==> src/rtl/pulse_train_pkg.sv <==
// Shared types and constants for the pulse train generator.
// Timestamp width applies only when PULSE_TRAIN_TIMESTAMP_EN is defined.
package pulse_train_pkg;

  typedef enum logic [1:0] {
    IDLE = 2'd0,
    RUN  = 2'd1,
    DONE = 2'd2
  } ch_state_e;

  localparam int TS_W = 32;

endpackage

==> src/rtl/tick_prescaler.sv <==
// Free-running prescaler: counts 0..max(div,1)-1 and emits a registered
// one-cycle tick while the counter sits at its last value.
module tick_prescaler #(
  parameter int DIV_W = 31
) (
  input  logic             clk,
  input  logic             reset_n,
  input  logic [DIV_W-1:0] div,
  output logic             tick
);

  localparam logic [DIV_W-1:0] DIV_ONE = {{(DIV_W-1){1'b0}}, 1'b1};

  logic [DIV_W-1:0] cnt_r;
  logic [DIV_W-1:0] cnt_nxt_s;
  logic [DIV_W-1:0] last_s;
  logic             tick_r;
  logic             tick_nxt_s;

  // Next counter value; a counter at or above the new last value wraps
  // immediately so a shrinking divisor never stalls the prescaler.
  always_comb begin
    last_s     = '0;
    cnt_nxt_s  = '0;
    tick_nxt_s = 1'b0;
    if (div == '0) begin
      last_s = '0;
    end else begin
      last_s = div - DIV_ONE;
    end
    if (cnt_r >= last_s) begin
      cnt_nxt_s = '0;
    end else begin
      cnt_nxt_s = cnt_r + DIV_ONE;
    end
    tick_nxt_s = (cnt_nxt_s == last_s);
  end

  // Counter and tick registers
  always_ff @(posedge clk) begin
    if (!reset_n) begin
      cnt_r  <= '0;
      tick_r <= 1'b0;
    end else begin
      cnt_r  <= cnt_nxt_s;
      tick_r <= tick_nxt_s;
    end
  end

  assign tick = tick_r;

endmodule

==> src/rtl/pulse_train_gen.sv <==
// Multi-channel pulse train generator sharing one prescaler tick.
// Optional feature: define PULSE_TRAIN_TIMESTAMP_EN to add per-channel done timestamps (port ts).
module pulse_train_gen
  import pulse_train_pkg::*;
#(
  parameter int NCH   = 4,
  parameter int CNT_W = 16,
  parameter int DIV_W = 31
) (
  input  logic                 clk,
  input  logic                 reset_n,
  input  logic [DIV_W-1:0]     div,
  input  logic [NCH-1:0]       start,
  input  logic [NCH*CNT_W-1:0] count,
  output logic                 tick,
`ifdef PULSE_TRAIN_TIMESTAMP_EN
  output logic [NCH*TS_W-1:0]  ts,
`endif
  output logic [NCH-1:0]       pulse_out,
  output logic [NCH-1:0]       busy,
  output logic [NCH-1:0]       done
);

  localparam logic [CNT_W-1:0] CNT_ONE = {{(CNT_W-1){1'b0}}, 1'b1};

  logic tick_s;

  tick_prescaler #(
    .DIV_W (DIV_W)
  ) u_prescaler (
    .clk     (clk),
    .reset_n (reset_n),
    .div     (div),
    .tick    (tick_s)
  );

  assign tick = tick_s;

`ifdef PULSE_TRAIN_TIMESTAMP_EN
  logic [TS_W-1:0] ts_cnt_r;

  // Free-running cycle counter used as the timestamp base
  always_ff @(posedge clk) begin
    if (!reset_n) begin
      ts_cnt_r <= '0;
    end else begin
      ts_cnt_r <= ts_cnt_r + 32'd1;
    end
  end
`endif

  for (genvar i = 0; i < NCH; i++) begin : g_ch
    ch_state_e        state_r;
    ch_state_e        state_nxt_s;
    logic [CNT_W-1:0] rem_r;
    logic [CNT_W-1:0] rem_nxt_s;
    logic [CNT_W-1:0] count_s;
    logic             pulse_r;
    logic             pulse_nxt_s;
    logic             busy_r;
    logic             busy_nxt_s;
    logic             done_r;
    logic             done_nxt_s;

    assign count_s = count[i*CNT_W +: CNT_W];

    // Channel FSM: outputs are decoded from the next state and registered
    always_comb begin
      state_nxt_s = state_r;
      rem_nxt_s   = rem_r;
      pulse_nxt_s = pulse_r;
      busy_nxt_s  = 1'b0;
      done_nxt_s  = 1'b0;
      case (state_r)
        IDLE: begin
          pulse_nxt_s = 1'b0;
          if (start[i]) begin
            rem_nxt_s = count_s;
            if (count_s != '0) begin
              state_nxt_s = RUN;
              busy_nxt_s  = 1'b1;
            end else begin
              state_nxt_s = DONE;
              done_nxt_s  = 1'b1;
            end
          end else begin
            state_nxt_s = IDLE;
          end
        end
        RUN: begin
          busy_nxt_s = 1'b1;
          if (tick_s) begin
            if (!pulse_r) begin
              pulse_nxt_s = 1'b1;
            end else begin
              // falling edge completes one pulse
              pulse_nxt_s = 1'b0;
              rem_nxt_s   = rem_r - CNT_ONE;
              if (rem_r == CNT_ONE) begin
                state_nxt_s = DONE;
                busy_nxt_s  = 1'b0;
                done_nxt_s  = 1'b1;
              end else begin
                state_nxt_s = RUN;
              end
            end
          end else begin
            pulse_nxt_s = pulse_r;
          end
        end
        DONE: begin
          state_nxt_s = IDLE;
          pulse_nxt_s = 1'b0;
          rem_nxt_s   = '0;
        end
        default: begin
          state_nxt_s = IDLE;
          pulse_nxt_s = 1'b0;
          rem_nxt_s   = '0;
        end
      endcase
    end

    // Channel state and output registers
    always_ff @(posedge clk) begin
      if (!reset_n) begin
        state_r <= IDLE;
        rem_r   <= '0;
        pulse_r <= 1'b0;
        busy_r  <= 1'b0;
        done_r  <= 1'b0;
      end else begin
        state_r <= state_nxt_s;
        rem_r   <= rem_nxt_s;
        pulse_r <= pulse_nxt_s;
        busy_r  <= busy_nxt_s;
        done_r  <= done_nxt_s;
      end
    end

    assign pulse_out[i] = pulse_r;
    assign busy[i]      = busy_r;
    assign done[i]      = done_r;

`ifdef PULSE_TRAIN_TIMESTAMP_EN
    logic [TS_W-1:0] ts_r;

    // Capture lands together with done, holding the counter value of that cycle
    always_ff @(posedge clk) begin
      if (!reset_n) begin
        ts_r <= '0;
      end else if (done_nxt_s) begin
        ts_r <= ts_cnt_r + 32'd1;
      end else begin
        ts_r <= ts_r;
      end
    end

    assign ts[i*TS_W +: TS_W] = ts_r;
`endif
  end

endmodule

==> config.mk <==
export PLATFORM = ihp-sg13g2
export DESIGN_NAME = pulse_train_gen
export DESIGN_NICKNAME = d
export VERILOG_FILES = /design/src/rtl/pulse_train_pkg.sv /design/src/rtl/tick_prescaler.sv /design/src/rtl/pulse_train_gen.sv
export SDC_FILE = /design/constraint.sdc
export NUM_CORES = 1
export LEC_CHECK = 0
export ABC_CLOCK_PERIOD_IN_PS = 8300
export BUFFER_PORTS_ARGS = -buffer_cell sg13g2_buf_2
export CAP_MARGIN = 20
export CORE_ASPECT_RATIO = 1.1
export CORE_MARGIN = 35
export CORE_UTILIZATION = 35
export DETAILED_ROUTE_END_ITERATION = 10
export PLACE_DENSITY_LB_ADDON = 0.2
export SLEW_MARGIN = 0
export SYNTH_ARGS = -nofsm -noshare
export SYNTH_HDL_FRONTEND = slang
export SYNTH_SLANG_ARGS = --single-unit
==> constraint.sdc <==
create_clock -name clk -period 8.3 [get_ports clk]
set_clock_uncertainty 0.05 [all_clocks]
set_input_delay 2.075 -clock clk [delete_from_list [all_inputs] [get_ports clk]]
set_output_delay 2.075 -clock clk [all_outputs]
set_load 0.005 [all_outputs]
==> run_results.csv, run 1 <==
group,metric,value,unit
run_status,status,"complete, but fails checks",
run_status,violations,"max-fanout violations",
setup_path,slowest_delay,0.42,ns
setup_path,cp-start-kind,"primary input",
clock_network,cts_tree,"done",
cells_and_area,final_core_util,0.421,
global_routing,grt_overflow_total,0,
global_routing,grt_pass1_vias,9839,
cells_and_area,final.fill_count,3152,
logic_synthesis,synth-compound-area-share,0.205,
route,drt_iter0_drc,703,
setup_path,worst_ep_arrival_time,5.50,ns
setup_path,crit_top_cell,"buf_1",
sta,maxClockFrequency,0.188,GHz
route,vias,10000,
power,cellPowerDensity,91.9,nW/um^2
sta,slew_headroom,0.833,
placed_design,dp_hpwl,34.5,mm
clock_network,cts_hold_buf,0,
sta,min_period,5.31,ns
sta,finalSetupTns,0,ns
setup_path,slowest_stage,"nand3_1",
logic_synthesis,yosys-top-cells-area,"dfrbpq_1 33%, o21ai_1 7.7%, nor2_1 7.1%",
sta,tightest_slew,0.418,ns
global_routing,grt_start_max_net_pins,17,
logic_synthesis,synth_comb_area_leader,"simple AND/OR/NAND/NOR gates",
die,pin_count,114,
placed_design,port_buffers,113,
sta,final-setup-viol-count,0,
logic_synthesis,synth_area_leader_cell,"dfrbpq_1",
logic_synthesis,synth_ff_type,"dfrbpq_1",
cells_and_area,area_growth,17.0,%
die,core,48000,um^2
clock_network,h-tree-depth,5,
clock_network,cts.sinks,116,
route,post_drt_wl_per_cell,27.5,um
clock_network,clk_latency,0.37,ns
power,total_power,1.86,mW
clock_network,clk_pin_slew_worst_paths,0.02,ns
die,dieArea,85400,um^2
route,drt_first_pass_iters,4,
logic_synthesis,synthSimpleGateAreaFrac,0.299,
logic_synthesis,yosysTopAreaCellShare,0.329,
route,drc,0,
sta,grt_setup_unrepaired,"false",
route,vias_per_cell,6.41,
sta,finalMaxSlewViolations,0,
clock_network,cts_buffers,49,
logic_synthesis,syn_area,17300,um^2
sta,fin_crit_sh,0.640,
clock_network,post-cts-setup-buffer-count,0,
logic_synthesis,yosys_warnings,1,
setup_path,crit_type,"primary input to register",
sta,drv_fanout,1,
logic_synthesis,synth_xor_area_frac,0.0546,
cells_and_area,register_area,5680,um^2
logic_synthesis,ys_ff_latch,116,
die,start_util,0.360,
die,rows,60,
hold_path,hold_path_class,"register to register",
setup_path,path_cells,"buf_2 > nor4_2 > nand3_1 > nor3_1 > nand2_1 > buf_1 > buf_1 > a21o_1 > a221oi_1 > nand2b_2 > a21oi_1 > nor2b_1 > nand2_1 > buf_1 > buf_1 > buf_1 > nor2_1",
cells_and_area,multiInputGateArea,10300,um^2
global_routing,grtUsageTotal,0.0639,
setup_path,critPathRequiredTime,8.49,ns
die,fp.dieW,282,um
logic_synthesis,syn_area_per_cell,13.0,um^2
logic_synthesis,ys_top_cells_by_count,"168 x nor2_1, 146 x o21ai_1, 116 x dfrbpq_1, 103 x buf_1, 95 x a22oi_1",
logic_synthesis,ys_types,35,
cells_and_area,final_layout_size_suffix_gt1_frac,0.110,
flow_run,drv_cap,0,
power,p_leak,1810,nW
logic_synthesis,ys_seq_area_frac,0.329,
power,max-vdd-ir-drop,1.18,mV
clock_network,cts_buffer_depth,3,
route,ant_nets,0,
route,routed_wl,42.9,mm
global_routing,antenna_found_initial,0,
cells_and_area,antenna_cells,0,
setup_path,path_delay_family,"simple AND/OR/NAND/NOR gates",
logic_synthesis,syn_inst,1330,
logic_synthesis,synth_mux_area_frac,0.0347,
logic_synthesis,synth.most_common_cell,"nor2_1",
sta,holdWs,0.251,ns
setup_path,crit_fanout,8,
cells_and_area,layout.nets,1653,
setup_path,cp-end-kind,"register",
die,die_h,303,um
global_routing,grt_pass1_wl,65.6,mm
die,taps,0,
placed_design,routabilityCongestion,0.526,
setup_path,cp_num_buf_inv,6,
clock_network,cts_resized,0,
sta,hold_viol_final,0,
clock_network,clock-root-buffer,"buf_8",
## area by class of cell
class,instances,area share
multi-input cells,1025,0.507
flip-flops and latches,116,0.281
repair buffers,185,0.0766
clock buffers,49,0.0744
tie cells,116,0.0416
inverters,59,0.0159
clock inverters,12,0.00323
## worst paths after layout
path,startpoint,endpoint,slack [ns],depth (start not counted)
hold reg to reg,g_ch[2].rem_r[11]$_SDFFE_PN0P_,g_ch[2].rem_r[11]$_SDFFE_PN0P_,0.25,2
setup / recovery,div[1],u_prescaler.cnt_r[3]$_SDFF_PN0_,2.99,17
setup reg to reg,u_prescaler.cnt_r[1]$_SDFF_PN0_,u_prescaler.tick$_SDFF_PN0_,5.19,14
hold / removal,g_ch[2].rem_r[11]$_SDFFE_PN0P_,g_ch[2].rem_r[11]$_SDFFE_PN0P_,0.25,2
## cells in the final DEF, fill, tap and decap left out, drive strengths merged
master,n
a21o,17
a21oi,70
a221oi,22
a22oi,95
and2,38
and3,9
and4,9
buf,234
dfrbpq,116
inv,71
mux2,33
nand2,71
nand2b,27
nand3,45
nand3b,8
nand4,26
nor2,168
nor2b,45
nor3,56
nor4,41
o21ai,146
or2,17
or3,11
or4,6
tiehi,116
xnor2,48
xor2,17
## report_power, final
group	switching, mW	internal [mW]
Combinational	0.136	0.0915
Clock	0.244	0.575
Sequential	0.0149	0.796
## flip-flops by register name, indices dropped and copies added, names as in the netlist
name and count:
u_prescaler.tick 1, g_ch.done_r 4, g_ch.busy_r 4, u_prescaler.cnt_r 31, g_ch.rem_r 64, g_ch.state_r 8
g_ch.pulse_r 4
## per-layer routing
| metal | GRT usage | vias to the layer above | share of wire | wire (um) |
|---|---|---|---|---|
| Metal3 | 0.100 | 241 | 0.44 | 18800 |
| Metal2 | 0.161 | 4655 | 0.52 | 22400 |
| Metal4 | 0.000393 | 8 | 0.039 | 1690 |
| Metal1 | - | 5111 | - | - |
| Metal5 | 0 | - | 0.0011 | 48 |
## worst min-delay path: stages, from the launching register on
cell and delay [ns]:
dfrbpq_1 0.17, a22oi_1 0.06, nor2_1 0.04
## logic make-up (layout without fill, tap and decap cells)
| logic type | count (synthesis) | after routing |
|---|---|---|
| AO/OA/AOI/OAI | 350 | 350 |
| XOR/XNOR | 65 | 65 |
| buffers and inverters | 188 | 305 |
| flip-flops | 116 | 116 |
| multiplexers | 33 | 33 |
| other | 1 | 116 |
| AND/OR/NAND/NOR | 577 | 577 |
## through the flow
stage | instance area [um^2] | worst slack [ns] | std cells
floorplan | 18100 | 3.69 | 1445
global placement | 18600 | 2.88 | 1501
detailed placement | 18600 | 2.73 | 1501
CTS | 20200 | 3.12 | 1562
global route | 20200 | 2.72 | 1562
finish | 20200 | 2.99 | 1562
No activity file was read; power rests on OpenSTA's default activity.
==> run 2: changes to the inputs <==
Settings changed: ABC_CLOCK_PERIOD_IN_PS 8300 to 4400.
Clock period 8.3 ns to 4.4 ns, I/O delays scaled along.
==> run_results.csv, run 2 (synthesized netlist as in run 1, its figures left out) <==
group,metric,value,unit
power,cellPowerDensity,172,nW/um^2
setup_path,cp.depth,17,
cells_and_area,final_cell_mix,"168 x nor2_1, 146 x o21ai_1, 116 x dfrbpq_1, 116 x tiehi, 114 x buf_2",
sta,hold_viol_final,0,
placed_design,place_ws,0.172,ns
setup_path,r2r-start,"u_prescaler.cnt_r[1]$_SDFF_PN0_",
sta,maxClockFrequency,0.259,GHz
route,ant_nets,0,
global_routing,grt_start_max_net_pins,17,
global_routing,grt_pass1_vias,9824,
cells_and_area,largest_reg_flops,64,
cells_and_area,final_layout_size_suffix_gt1_frac,0.111,
sta,slew_headroom,0.835,
route,post_drt_wl_per_cell,27.4,um
route,drc,0,
die,die_h,303,um
setup_path,slowest_delay,0.30,ns
placed_design,dp_hpwl,34.9,mm
die,pin_count,114,
cells_and_area,top_register,"g_ch.rem_r",
setup_path,critPathRequiredTime,4.58,ns
setup_path,crit_end,"u_prescaler.tick$_SDFF_PN0_",
clock_network,cts_buffer_depth,3,
die,fp.dieW,282,um
setup_path,crit_type,"primary input to register",
sta,min_period,3.87,ns
global_routing,grt_overflow_total,0,
power,total_power,3.50,mW
die,rows,60,
sta,grt_setup_unrepaired,"false",
cells_and_area,layout.nets,1667,
cells_and_area,final_core_util,0.424,
run_status,status,"complete, but fails checks",
sta,fin_ws,0.533,ns
global_routing,antenna_found_initial,0,
route,drt_iter0_drc,585,
setup_path,ff2ff_setup_slack,1.31,ns
global_routing,grt_pass1_wl,65.5,mm
cells_and_area,final_common_cell,"nor2_1",
cells_and_area,top_regs,"g_ch.rem_r: 64 flops, u_prescaler.cnt_r: 31 flops, g_ch.state_r: 8 flops",
hold_path,hold_path_class,"register to register",
cells_and_area,antenna_cells,0,
die,start_util,0.360,
setup_path,path_delay_family,"simple AND/OR/NAND/NOR gates",
clock_network,cts_hold_buf,0,
placed_design,routabilityCongestion,0.530,
clock_network,clk_latency,0.38,ns
sta,finalMaxSlewViolations,0,
clock_network,post-cts-setup-buffer-count,0,
route,vias_per_cell,6.36,
route,vias,10000,
global_routing,grtUsageTotal,0.0639,
hold_path,hp-start,"g_ch[1].rem_r[7]$_SDFFE_PN0P_",
clock_network,h-tree-depth,5,
sta,finalSetupTns,0,ns
run_status,violations,"max-fanout violations",
sta,drv_fanout,1,
clock_network,cts_tree,"done",
clock_network,cts_buffers,49,
die,taps,0,
clock_network,cts.sinks,116,
setup_path,crit_fanout,8,
power,max-vdd-ir-drop,4.37,mV
placed_design,port_buffers,113,
setup_path,cp-startpoint,"div[1]",
cells_and_area,area_growth,17.7,%
die,dieArea,85400,um^2
setup_path,cp_num_buf_inv,3,
clock_network,cts_resized,0,
route,routed_wl,43.1,mm
power,p_leak,1810,nW
setup_path,slowest_stage,"nand3_1",
clock_network,clk_pin_slew_worst_paths,0.03,ns
setup_path,worst_ep_arrival_time,4.04,ns
sta,fin_crit_sh,0.879,
setup_path,crit_top_cell,"o21ai_1",
setup_path,cp-end-kind,"register",
setup_path,reg2reg_depth,14,
sta,tightest_slew,0.413,ns
flow_run,drv_cap,0,
setup_path,timing.rr.end,"u_prescaler.tick$_SDFF_PN0_",
clock_network,clock-root-buffer,"buf_8",
route,drt_first_pass_iters,5,
sta,final-setup-viol-count,0,
setup_path,path_cells,"buf_2 > nor4_2 > nand3_1 > buf_1 > nor3_2 > mux2_1 > a221oi_1 > o21ai_1 > a221oi_1 > o21ai_1 > a21oi_2 > a21oi_2 > buf_1 > o21ai_1 > and4_1 > nand4_1 > nor4_2",
die,core,48000,um^2
setup_path,cp-start-kind,"primary input",
## run 2: per-stage QoR
step           std cells  instance area, um^2  hold WS (ns)
2_1_floorplan       1445                18100         0.230
3_3_place_gp        1515                18800         0.249
3_5_place_dp        1515                18800         0.252
4_1_cts             1576                20300         0.260
5_1_grt             1576                20300         0.280
6_report            1576                20300         0.257
## run 2: per-layer routing
metal | track usage | wire, um | vias to the layer above | part of all wire
Metal4 | 0.000786 | 1660 | 5 | 0.039
Metal1 | - | - | 5127 | -
Metal2 | 0.159 | 22500 | 4651 | 0.52
Metal3 | 0.102 | 18900 | 234 | 0.44
Metal5 | 0 | 34 | - | 0.00079
## run 2: worst min path at each step
stage / to / slack [ns] / cells after the start
finish: g_ch[1].rem_r[7]$_SDFFE_PN0P_ / 0.26 / 2
global route: g_ch[2].rem_r[7]$_SDFFE_PN0P_ / 0.28 / 2
detailed placement: u_prescaler.cnt_r[0]$_SDFF_PN0_ / 0.25 / 1
global placement: u_prescaler.cnt_r[0]$_SDFF_PN0_ / 0.25 / 1
floorplan: g_ch[2].rem_r[11]$_SDFFE_PN0P_ / 0.23 / 2
CTS: u_prescaler.cnt_r[0]$_SDFF_PN0_ / 0.26 / 1
## run 2: where the power goes
group          switching [mW]  internal [mW]  total (mW)
Sequential             0.0290           1.50        1.53
Combinational           0.258          0.174       0.432
Clock                   0.457           1.08        1.54
## run 2: worst reg2reg max path, delay by kind of cell, from the launching register on
family	cells	stage delay, ns
simple gates	11	2.24
flops	1	0.26
compound gates	2	0.22
xor+xnor	1	0.19
## run 2: cell type report
| type | instances | area, um^2 |
|---|---|---|
| fillers | 3080 | 27700 |
| flip-flops and latches | 116 | 5680 |
| tie cells | 116 | 842 |
| clock buffers | 49 | 1500 |
| multi-input cells | 1025 | 10300 |
| clock inverters | 12 | 65.3 |
| repair buffers | 199 | 1670 |
| inverters | 59 | 321 |
==> run 3: changes to the inputs <==
Settings changed: ABC_CLOCK_PERIOD_IN_PS 4400 to 3350.
Clock period 4.4 ns to 3.35 ns, I/O delays scaled along.
==> run_results.csv, run 3 (synthesized netlist as in run 1, its figures left out) <==
group,metric,value,unit
cells_and_area,top_regs,"g_ch.rem_r: 64 flops, u_prescaler.cnt_r: 31 flops, g_ch.state_r: 8 flops",
clock_network,clk_latency,0.37,ns
cells_and_area,final_common_cell,"nor2_1",
flow_run,drv_cap,0,
power,sw_frac_of_total,0.210,
sta,fin_crit_sh,0.945,
die,core,48000,um^2
cells_and_area,largest_reg_flops,64,
die,dieArea,85400,um^2
route,drt_first_pass_iters,5,
cells_and_area,area_growth,22.8,%
sta,slew_headroom,0.872,
clock_network,clk_pin_slew_worst_paths,0.03,ns
sta,tightest_slew,0.321,ns
sta,maxClockFrequency,0.316,GHz
placed_design,routabilityCongestion,0.526,
clock_network,cts_resized,0,
setup_path,cp-end-kind,"register",
sta,holdWs,0.255,ns
setup_path,cp.depth,17,
clock_network,cts_hold_buf,0,
global_routing,grt_overflow_total,0,
die,pin_count,114,
hold_path,holdPathStages,2,
setup_path,crit_end,"u_prescaler.tick$_SDFF_PN0_",
cells_and_area,layout.nets,1770,
setup_path,worst_ep_arrival_time,3.34,ns
route,drc,0,
power,max-vdd-ir-drop,4.11,mV
cells_and_area,final_cell_mix,"168 x nor2_1, 166 x buf_1, 146 x o21ai_1",
global_routing,grtUsageTotal,0.0657,
route,ant_nets,0,
global_routing,grt_start_max_net_pins,17,
sta,finalSetupTns,0,ns
placed_design,dp_hpwl,35.8,mm
die,start_util,0.360,
sta,hold_viol_final,0,
setup_path,r2r-start,"u_prescaler.cnt_r[1]$_SDFF_PN0_",
setup_path,path_delay_family,"simple AND/OR/NAND/NOR gates",
clock_network,cts_buffers,49,
hold_path,hold_path_class,"register to register",
route,post_drt_wl_per_cell,26.0,um
power,internal-power,3.64,mW
clock_network,cts_buffer_depth,3,
global_routing,antenna_found_initial,0,
setup_path,slowest_delay,0.24,ns
die,fp.dieW,282,um
placed_design,port_buffers,113,
power,p_leak,1760,nW
power,p_sw,0.968,mW
route,vias,10300,
die,rows,60,
global_routing,grt_pass1_vias,10400,
setup_path,cp-start-kind,"primary input",
sta,grt_setup_unrepaired,"false",
run_status,status,"complete, but fails checks",
sta,final-setup-viol-count,0,
sta,fin_ws,0.185,ns
placed_design,place_ws,-0.273,ns
power,comb_power_share,0.127,
sta,finalMaxSlewViolations,0,
setup_path,reg2reg_depth,15,
setup_path,crit_type,"primary input to register",
cells_and_area,top_register,"g_ch.rem_r",
clock_network,cts_tree,"done",
setup_path,path_cells,"buf_2 > nor3_1 > nand3_1 > buf_4 > or3_1 > buf_2 > xnor2_1 > nand2_1 > o21ai_1 > nand4_1 > o21ai_1 > a21oi_2 > a21oi_2 > mux2_1 > a221oi_1 > nand4_1 > nor4_2",
clock_network,clock-root-buffer,"buf_8",
run_status,violations,"max-fanout violations",
setup_path,critPathRequiredTime,3.52,ns
global_routing,grt_pass1_wl,68.0,mm
clock_network,cts.sinks,116,
sta,min_period,3.16,ns
cells_and_area,antenna_cells,0,
setup_path,ff2ff_setup_slack,0.39,ns
sta,drv_fanout,1,
setup_path,slowest_stage,"or3_1",
setup_path,cp_num_buf_inv,3,
clock_network,post-cts-setup-buffer-count,0,
power,p_seq_frac,0.436,
cells_and_area,final_core_util,0.442,
die,die_h,303,um
route,drt_iter0_drc,605,
setup_path,crit_fanout,8,
route,vias_per_cell,6.13,
power,cellPowerDensity,217,nW/um^2
die,taps,0,
route,routed_wl,43.6,mm
setup_path,timing.rr.end,"u_prescaler.tick$_SDFF_PN0_",
power,power.share.clock,0.437,
clock_network,h-tree-depth,5,
cells_and_area,final_layout_size_suffix_gt1_frac,0.117,
setup_path,cp-startpoint,"div[6]",
==> run 3: changes by cell type in the layout (fill, tap and decap cells not counted) <==
cell    change
buf_8       +1
buf_4       +5
nor4_1      -2
buf_16      +1
buf_1      +83
nor4_2      +2
buf_2      +13
==> run 3: power by group through the flow <==
stage / combinational [mW] / clock [mW] / sequential (mW)
floorplan: 0.416 / 0 / 2.01
global placement: 0.573 / 0 / 2.02
detailed placement: 0.576 / 0 / 2.02
CTS: 0.580 / 2.04 / 2.01
global route: 0.654 / 2.12 / 2.02
finish: 0.585 / 2.01 / 2.01
==> run 3: stage by stage <==
step | instance area (um^2) | cells | power (mW)
after global placement | 19600 | 1618 | 2.59
after global routing | 21200 | 1679 | 4.79
final | 21200 | 1679 | 4.61
after CTS | 21200 | 1679 | 4.63
after floorplan | 18100 | 1445 | 2.43
after detailed placement | 19600 | 1618 | 2.60
==> run 3: worst min-delay path: cells and delay by family (launching register included) <==
family	cells	cell delay (ns)
AO/OA/AOI/OAI	1	0.07
flip-flops	1	0.17
AND/OR/NAND/NOR	1	0.03
==> run 3: worst min path at each step <==
stage / startpoint / endpoint / slack [ns]
2_1_floorplan: g_ch[2].rem_r[11]$_SDFFE_PN0P_ / g_ch[2].rem_r[11]$_SDFFE_PN0P_ / 0.23
3_3_place_gp: g_ch[2].rem_r[11]$_SDFFE_PN0P_ / g_ch[2].rem_r[11]$_SDFFE_PN0P_ / 0.25
3_5_place_dp: g_ch[0].rem_r[7]$_SDFFE_PN0P_ / g_ch[0].rem_r[7]$_SDFFE_PN0P_ / 0.25
4_1_cts: g_ch[1].rem_r[7]$_SDFFE_PN0P_ / g_ch[1].rem_r[7]$_SDFFE_PN0P_ / 0.26
5_1_grt: g_ch[3].rem_r[8]$_SDFFE_PN0P_ / g_ch[3].rem_r[8]$_SDFFE_PN0P_ / 0.27
6_report: g_ch[1].rem_r[7]$_SDFFE_PN0P_ / g_ch[1].rem_r[7]$_SDFFE_PN0P_ / 0.26
==> run 3: metal layers <==
| layer | routed length [um] | share of wire | global-route usage |
|---|---|---|---|
| Metal2 | 23700 | 0.54 | 0.166 |
| Metal3 | 18900 | 0.43 | 0.103 |
| Metal4 | 1060 | 0.024 | 0 |
| Metal5 | 0 | 0 | 0 |
==> run 3: cell type report <==
class,instances,area (um^2)
Clock buffer,49,1500
Clock inverter,12,65.3
Fill cell,3062,26800
Inverter,59,321
Multi-Input combinational cell,1025,10300
Sequential cell,116,5680
Tie cell,116,842
Timing Repair Buffer,302,2530
